`src/rtl/morse_pkg.sv`:
```
// morse_pkg: shared constants, state type and code-word builder for the
// Morse keyer. A code word is five 2-bit symbols. The first symbol to key
// sits in bits [1:0]. Unused trailing symbols are filled with SYM_END.
package morse_pkg;

  // Symbol encodings inside a 10-bit code word
  localparam logic [1:0] SYM_DOT  = 2'b01;
  localparam logic [1:0] SYM_DASH = 2'b10;
  localparam logic [1:0] SYM_END  = 2'b11;

  // All-ones word marks a character with no Morse representation
  localparam logic [9:0] CODE_INVALID = 10'h3FF;

  // Element lengths in Morse time units
  localparam int DOT_UNITS     = 1;
  localparam int DASH_UNITS    = 3;
  localparam int SPACE_UNITS   = 1;
  localparam int CHARGAP_UNITS = 3;
  localparam int WORDGAP_UNITS = 4;

  // Longest single timed interval, used to size the unit counter
  localparam int MAX_UNITS = 4;

  localparam logic [7:0] ASCII_SPACE = 8'h20;

  // Keying sequencer states
  typedef enum logic [2:0] {
    ST_IDLE,
    ST_LOAD,
    ST_MARK,
    ST_SPACE,
    ST_CHARGAP,
    ST_WORDGAP
  } morse_state_e;

  // Builds a code word from a symbol count and a dot/dash pattern written
  // in reading order: pat[len-1] is the first symbol keyed, and 1 = dash.
  // The word is assembled last-symbol-first so the first symbol ends up in
  // bits [1:0].
  function automatic logic [9:0] build_code(input int len, input logic [4:0] pat);
    logic [9:0] code;
    logic [4:0] shifted;
    logic [1:0] sym;
    code = CODE_INVALID;
    for (int i = 4; i >= 0; i--) begin
      sym = SYM_END;
      if (i < len) begin
        shifted = pat >> (len - 1 - i);
        sym = shifted[0] ? SYM_DASH : SYM_DOT;
      end
      code = {code[7:0], sym};
    end
    return code;
  endfunction

endpackage

```
`src/rtl/morse_lut.sv`:
```
// morse_lut: combinational ASCII to Morse code-word lookup covering the
// digits 0-9 and the upper-case letters A-Z (International Morse). Any
// other byte, including space, returns CODE_INVALID. Space is
// handled by the sequencer before this table is consulted.
module morse_lut
  import morse_pkg::*;
(
  input  logic [7:0] ascii,
  output logic [9:0] code
);

  // Table lookup; patterns read left to right, 1 = dash, 0 = dot
  always_comb begin
    code = CODE_INVALID;
    case (ascii)
      8'h30: code = build_code(5, 5'b11111); // 0 -----
      8'h31: code = build_code(5, 5'b01111); // 1 .----
      8'h32: code = build_code(5, 5'b00111); // 2 ..---
      8'h33: code = build_code(5, 5'b00011); // 3 ...--
      8'h34: code = build_code(5, 5'b00001); // 4 ....-
      8'h35: code = build_code(5, 5'b00000); // 5 .....
      8'h36: code = build_code(5, 5'b10000); // 6 -....
      8'h37: code = build_code(5, 5'b11000); // 7 --...
      8'h38: code = build_code(5, 5'b11100); // 8 ---..
      8'h39: code = build_code(5, 5'b11110); // 9 ----.
      8'h41: code = build_code(2, 5'b00001); // A .-
      8'h42: code = build_code(4, 5'b01000); // B -...
      8'h43: code = build_code(4, 5'b01010); // C -.-.
      8'h44: code = build_code(3, 5'b00100); // D -..
      8'h45: code = build_code(1, 5'b00000); // E .
      8'h46: code = build_code(4, 5'b00010); // F ..-.
      8'h47: code = build_code(3, 5'b00110); // G --.
      8'h48: code = build_code(4, 5'b00000); // H ....
      8'h49: code = build_code(2, 5'b00000); // I ..
      8'h4A: code = build_code(4, 5'b00111); // J .---
      8'h4B: code = build_code(3, 5'b00101); // K -.-
      8'h4C: code = build_code(4, 5'b00100); // L .-..
      8'h4D: code = build_code(2, 5'b00011); // M --
      8'h4E: code = build_code(2, 5'b00010); // N -.
      8'h4F: code = build_code(3, 5'b00111); // O ---
      8'h50: code = build_code(4, 5'b00110); // P .--.
      8'h51: code = build_code(4, 5'b01101); // Q --.-
      8'h52: code = build_code(3, 5'b00010); // R .-.
      8'h53: code = build_code(3, 5'b00000); // S ...
      8'h54: code = build_code(1, 5'b00001); // T -
      8'h55: code = build_code(3, 5'b00001); // U ..-
      8'h56: code = build_code(4, 5'b00001); // V ...-
      8'h57: code = build_code(3, 5'b00011); // W .--
      8'h58: code = build_code(4, 5'b01001); // X -..-
      8'h59: code = build_code(4, 5'b01011); // Y -.--
      8'h5A: code = build_code(4, 5'b01100); // Z --..
      default: code = CODE_INVALID;
    endcase
  end

endmodule

```
`src/rtl/morse_keyer.sv`:
```
// morse_keyer: buffers ASCII characters in a small FIFO and keys them out
// as timed Morse on key_out (dot 1 unit, dash 3, intra-character space 1,
// character gap 3, word gap 4 on top of the preceding character gap).
// Optional build macro MORSE_LOWERCASE_EN: when defined, a-z are folded to
// A-Z before lookup; otherwise lower-case characters are dropped as invalid.
module morse_keyer
  import morse_pkg::*;
#(
  parameter int UNIT_CYCLES = 4,
  parameter int FIFO_DEPTH  = 8
) (
  input  logic       clock,
  input  logic       resetn,
  input  logic       in_valid,
  output logic       in_ready,
  input  logic [7:0] in_ascii,
  output logic       key_out,
  output logic       busy,
  output logic       char_done,
  output logic       err_invalid
);

  localparam int PTR_W  = (FIFO_DEPTH > 1) ? $clog2(FIFO_DEPTH) : 1;
  localparam int FCNT_W = $clog2(FIFO_DEPTH + 1);
  localparam int CNT_W  = $clog2(MAX_UNITS * UNIT_CYCLES + 1);

  // Final counter value of each timed interval
  localparam logic [CNT_W-1:0] DOT_LAST     = CNT_W'(DOT_UNITS * UNIT_CYCLES - 1);
  localparam logic [CNT_W-1:0] DASH_LAST    = CNT_W'(DASH_UNITS * UNIT_CYCLES - 1);
  localparam logic [CNT_W-1:0] SPACE_LAST   = CNT_W'(SPACE_UNITS * UNIT_CYCLES - 1);
  localparam logic [CNT_W-1:0] CHARGAP_LAST = CNT_W'(CHARGAP_UNITS * UNIT_CYCLES - 1);
  localparam logic [CNT_W-1:0] WORDGAP_LAST = CNT_W'(WORDGAP_UNITS * UNIT_CYCLES - 1);

  // One cycle before the end of a gap, so the registered pulse lands on the last cycle
  localparam logic [CNT_W-1:0] CHARGAP_PRE  = CNT_W'(CHARGAP_UNITS * UNIT_CYCLES - 2);
  localparam logic [CNT_W-1:0] WORDGAP_PRE  = CNT_W'(WORDGAP_UNITS * UNIT_CYCLES - 2);

  localparam logic [FCNT_W-1:0] FIFO_FULL = FCNT_W'(FIFO_DEPTH);

  logic [7:0]        fifo_mem [FIFO_DEPTH];
  logic [PTR_W-1:0]  wr_ptr;
  logic [PTR_W-1:0]  rd_ptr;
  logic [FCNT_W-1:0] fifo_count;
  logic              push;
  logic              pop;

  morse_state_e      state;
  logic [CNT_W-1:0]  unit_cnt;
  logic [9:0]        shreg;
  logic [2:0]        sym_cnt;
  logic [7:0]        char_reg;
  logic [7:0]        lut_char;
  logic [9:0]        lut_code;
  logic [CNT_W-1:0]  mark_last;

  assign in_ready = (fifo_count != FIFO_FULL);
  assign push     = in_valid && in_ready;
  assign pop      = (state == ST_IDLE) && (fifo_count != '0);
  assign busy     = (fifo_count != '0) || (state != ST_IDLE);

  // Dash marks run three units, everything else one
  assign mark_last = (shreg[1:0] == SYM_DASH) ? DASH_LAST : DOT_LAST;

`ifdef MORSE_LOWERCASE_EN
  assign lut_char = ((char_reg >= 8'h61) && (char_reg <= 8'h7A)) ? (char_reg - 8'h20) : char_reg;
`else
  assign lut_char = char_reg;
`endif

  morse_lut u_lut (
    .ascii (lut_char),
    .code  (lut_code)
  );

  // Character storage; contents need no reset because the count guards reads
  always_ff @(posedge clock) begin
    if (push) begin
      fifo_mem[wr_ptr] <= in_ascii;
    end
  end

  // FIFO pointers wrap naturally; full/empty comes only from the count
  always_ff @(posedge clock or negedge resetn) begin
    if (!resetn) begin
      wr_ptr     <= '0;
      rd_ptr     <= '0;
      fifo_count <= '0;
    end else begin
      if (push) begin
        wr_ptr <= wr_ptr + PTR_W'(1);
      end
      if (pop) begin
        rd_ptr <= rd_ptr + PTR_W'(1);
      end
      case ({push, pop})
        2'b10:   fifo_count <= fifo_count + FCNT_W'(1);
        2'b01:   fifo_count <= fifo_count - FCNT_W'(1);
        default: fifo_count <= fifo_count;
      endcase
    end
  end

  // Keying sequencer with registered key_out, char_done and err_invalid
  always_ff @(posedge clock or negedge resetn) begin
    if (!resetn) begin
      state       <= ST_IDLE;
      unit_cnt    <= '0;
      shreg       <= '0;
      sym_cnt     <= '0;
      char_reg    <= '0;
      key_out     <= 1'b0;
      char_done   <= 1'b0;
      err_invalid <= 1'b0;
    end else begin
      char_done   <= 1'b0;
      err_invalid <= 1'b0;
      case (state)
        ST_IDLE: begin
          unit_cnt <= '0;
          if (pop) begin
            char_reg <= fifo_mem[rd_ptr];
            state    <= ST_LOAD;
          end
        end
        ST_LOAD: begin
          unit_cnt <= '0;
          if (char_reg == ASCII_SPACE) begin
            state <= ST_WORDGAP;
          end else if (lut_code == CODE_INVALID) begin
            err_invalid <= 1'b1;
            state       <= ST_IDLE;
          end else begin
            shreg   <= lut_code;
            sym_cnt <= '0;
            key_out <= 1'b1;
            state   <= ST_MARK;
          end
        end
        ST_MARK: begin
          if (unit_cnt == mark_last) begin
            unit_cnt <= '0;
            key_out  <= 1'b0;
            shreg    <= {SYM_END, shreg[9:2]};
            sym_cnt  <= sym_cnt + 3'd1;
            if ((shreg[3:2] == SYM_END) || (sym_cnt == 3'd4)) begin
              state <= ST_CHARGAP;
            end else begin
              state <= ST_SPACE;
            end
          end else begin
            unit_cnt <= unit_cnt + CNT_W'(1);
          end
        end
        ST_SPACE: begin
          if (unit_cnt == SPACE_LAST) begin
            unit_cnt <= '0;
            key_out  <= 1'b1;
            state    <= ST_MARK;
          end else begin
            unit_cnt <= unit_cnt + CNT_W'(1);
          end
        end
        ST_CHARGAP: begin
          if (unit_cnt == CHARGAP_PRE) begin
            char_done <= 1'b1;
          end
          if (unit_cnt == CHARGAP_LAST) begin
            unit_cnt <= '0;
            state    <= ST_IDLE;
          end else begin
            unit_cnt <= unit_cnt + CNT_W'(1);
          end
        end
        ST_WORDGAP: begin
          if (unit_cnt == WORDGAP_PRE) begin
            char_done <= 1'b1;
          end
          if (unit_cnt == WORDGAP_LAST) begin
            unit_cnt <= '0;
            state    <= ST_IDLE;
          end else begin
            unit_cnt <= unit_cnt + CNT_W'(1);
          end
        end
        default: begin
          unit_cnt <= '0;
          key_out  <= 1'b0;
          state    <= ST_IDLE;
        end
      endcase
    end
  end

endmodule

```
`config.mk`:
```
export PLATFORM = asap7
export DESIGN_NAME = morse_keyer
export DESIGN_NICKNAME = d
export VERILOG_FILES = /design/src/rtl/morse_pkg.sv /design/src/rtl/morse_lut.sv /design/src/rtl/morse_keyer.sv
export SDC_FILE = /design/constraint.sdc
export NUM_CORES = 1
export LEC_CHECK = 0
export BUFFER_PORTS_ARGS = -buffer_cell BUFx3_ASAP7_75t_R
export CORE_ASPECT_RATIO = 1.2
export CORE_MARGIN = 2
export CORE_UTILIZATION = 30
export CORNER = BC
export DETAILED_ROUTE_END_ITERATION = 8
export SYNTH_ARGS = -nofsm -noshare
export SYNTH_HDL_FRONTEND = slang
export SYNTH_SLANG_ARGS = --single-unit
```
`constraint.sdc`:
```
# times in ps, capacitances in fF
create_clock -name clock -period 269 [get_ports clock]
set_input_delay 26.9 -clock clock [delete_from_list [all_inputs] [get_ports clock]]
set_output_delay 26.9 -clock clock [all_outputs]
set_load 0.5 [all_outputs]
```
==> flow_metrics.tcl <==
set metrics [dict create \
    outcome "complete, no violations" \
    track_usage 0.04528 \
    postCtsSetupRepairBufs 0 \
    synthXorXnorAreaFrac 0.02863 \
    pre_cts_ws_ps 35.25 \
    postLayoutCoreUtil 0.3377 \
    critPathLaunchType "register" \
    synthTopCellsByCount "AO21x1 (81), INVx1 (67), NAND2x1 (65), NOR2x1 (65), DFFHQNx1 (64)" \
    netlist_instances 697 \
    holdCritPathClass "primary input to register" \
    crit_required_ps 316 \
    synthDistinctLibCells 38 \
    hpwl_mm 1.197 \
    dr_total_vias 6108 \
    slew_violations 0 \
    grt_pass1_wl_mm 2.738 \
    row_count 69 \
    drc_errors 0 \
    synth_adder_area_share 0.003742 \
    dr_wl_m4_um 96 \
    insertion_delay_ps 53 \
    async_flop_share 0.3962 \
    wl_m2_um 720 \
    dieArea_sq_um 453.6 \
    synth_comb_area_leader "compound AO/OA/AOI/OAI gates" \
    grt_start_max_net_pins 68 \
    seq_area_frac_synth 0.3859 \
    die_h_um 22.93 \
    fin_nets 766 \
    cts_buffers 9 \
    layout-drive-gt1-share 0.2556 \
    insertedDiodeCount 0 \
    overflow 0 \
    hold_ws_ps 2.802 \
    initial_core_util 0.3061 \
    core_sq_um 292.8 \
    routedWlPerCell_um 1.897 \
    grt_pass1_vias 5432 \
    io_buffers 15 \
    seqPwrFrac 0.372 \
    intPower_mw 2.177 \
    yosys-top-cells-area "DFFHQNx1 (21%), DFFASRHQNx1 (18%), AO21x1 (7.9%)" \
    cts_htree_levels 3 \
    critPathMaxFanout 8 \
    power_frac_comb 0.520 \
    cap_violations 0 \
    setup_viol 0 \
    viasPerCell 6.809 \
    cts.sinks 106 \
    routed_wl_mm 1.702 \
    slew_headroom 0.6615 \
    die-width_um 19.78 \
    syn_to_final_growth_pct 10.30 \
    ant_nets 0 \
    power_switching_share 0.3874 \
    critPathKind "register to register" \
    io_pins 16 \
    synth_largest_area_cell "DFFHQNx1" \
    holdBufCountCts 11 \
    cellPowerDensity_nw_per_um2 35940 \
    peakVddDrop_mv 8.443 \
    end_kind "register" \
    clkPwrFrac 0.108 \
    dr.first_iter.drc_count 149 \
    synth_compound_area_frac 0.2577 \
    cts_tree "done" \
    synth_flop_cell "DFFHQNx1" \
    synth_seq_cells 106 \
    period_share 0.8928 \
    cts_max_path_buffers 2 \
    ctsResizeCount 0 \
    power_mw 3.553 \
    postSynthAreaPerCell_sq_um 0.1286 \
    wl_m3_um 870 \
    finalHoldViolCount 0 \
    rsz0062_at_grt "no" \
    yosysWarnings 1 \
    place_congestion 0.5652 \
    clk_transition_reported_paths_ps 27 \
    largest_reg_flops 64 \
    p_leak_nw 55.27 \
    finalWorstSetupSlack_ps 28.83 \
    tightest_slew_ps 108.3 \
    fmax_mhz 4164 \
    clock_skew_ps 4.506 \
    syn_area_sq_um 89.62 \
    period_minus_slack_ps 240.2 \
    crit_arrival_ps 288 \
    synth.most_common_cell "AO21x1" \
    synth_top_area_frac 0.2082 \
    finalSetupTns_ps 0 \
    synth-simple-area-share 0.2466 \
    p_sw_mw 1.376 \
    drt_pre_antenna_iters 4 \
    root_buffer "BUFx4" \
]
[cell type report]
cell class | instances | area, sq um
tie | 42 | 1.837
sequential | 106 | 34.58
clock inverter | 5 | 1.181
multi-input combinational | 472 | 48.10
timing repair buffer | 55 | 4.709
inverter | 68 | 2.989
tap | 138 | 4.024
fill | 1408 | 193.9
clock buffer | 11 | 1.429
[layer usage]
layer  vias up  global-route usage  part of all wire
M4          14             0.01126             0.056
M6           0                   0                 0
M1        2469                   -                 -
M7           -                   0                 0
M5           0            0.006582            0.0088
M2        3413              0.1071              0.42
M3         212             0.09360              0.51
[worst max-delay path, cell delays in order (launching register included)]
cell         delay, ps
DFFASRHQNx1         63
OR2x2               29
OA211x2             30
AO32x1              27
OR2x2               24
OR4x1               35
AO32x1              26
[power by group through the flow]
| stage | registers [mW] | logic [mW] | clock network, mW |
|---|---|---|---|
| final | 1.32 | 1.85 | 0.383 |
| after global routing | 1.34 | 1.93 | 0.403 |
| after CTS | 1.32 | 1.85 | 0.389 |
| after detailed placement | 1.35 | 1.84 | 0 |
| after global placement | 1.34 | 1.83 | 0 |
| after floorplan | 1.30 | 1.70 | 0 |
[path summary, 6_finish.rpt]
path / startpoint / to / slack, ps / cells after the start
min: in_ascii[0] / fifo_mem[3][0]$_DFFE_PP_ / 3 / 3
max: char_reg[2]$_DFFE_PN0P_ / shreg[3]$_DFFE_PN0P_ / 29 / 6
min in group asynchronous: resetn / sym_cnt[2]$_DFFE_PN0P_ / 5 / 3
min reg2reg: fifo_mem[7][7]$_DFFE_PP_ / fifo_mem[7][7]$_DFFE_PP_ / 46 / 2
max reg2reg: char_reg[2]$_DFFE_PN0P_ / shreg[3]$_DFFE_PN0P_ / 29 / 6
max in group asynchronous: resetn / shreg[4]$_DFFE_PN0P_ / 214 / 4
[per-stage QoR]
step / cells / area, sq um
4_1_cts: 897 / 98.85
3_5_place_dp: 870 / 95.44
3_3_place_gp: 870 / 95.44
2_1_floorplan: 738 / 91.42
6_report: 897 / 98.85
5_1_grt: 897 / 98.85
[cells by family after synthesis]
kind of cell    Yosys count
flops                   106
xor+xnor                 16
compound gates          209
fa+ha+maj                 2
other cells               1
simple gates            245
buf+inv                 118
[cell usage in the layout, fill, tap and decap left out, types with 2 or more instances in the layout]
master        count
AOI22x1           5
AOI21x1          25
NOR2x1           65
OA211x2          46
TIEHIx1          42
BUFx2            12
AND3x1           21
AO221x1           3
CKINVDCx5p33      2
AO31x2            3
OA31x2            4
AOI211x1          3
AO32x1            9
OR2x2             9
DFFASRHQNx1      42
NAND2x1          65
BUFx3            43
OA21x2           20
OR5x1             5
XNOR2x2          11
OR4x1             8
AO21x1           81
BUFx4             9
AO22x1            2
NOR3x1            2
OAI21x1           5
XOR2x2            5
DFFHQNx1         64
INVx1            67
AND2x2           21
AND4x1           16
OR3x1            32
Note: power is estimated with default switching activity, not from simulation.
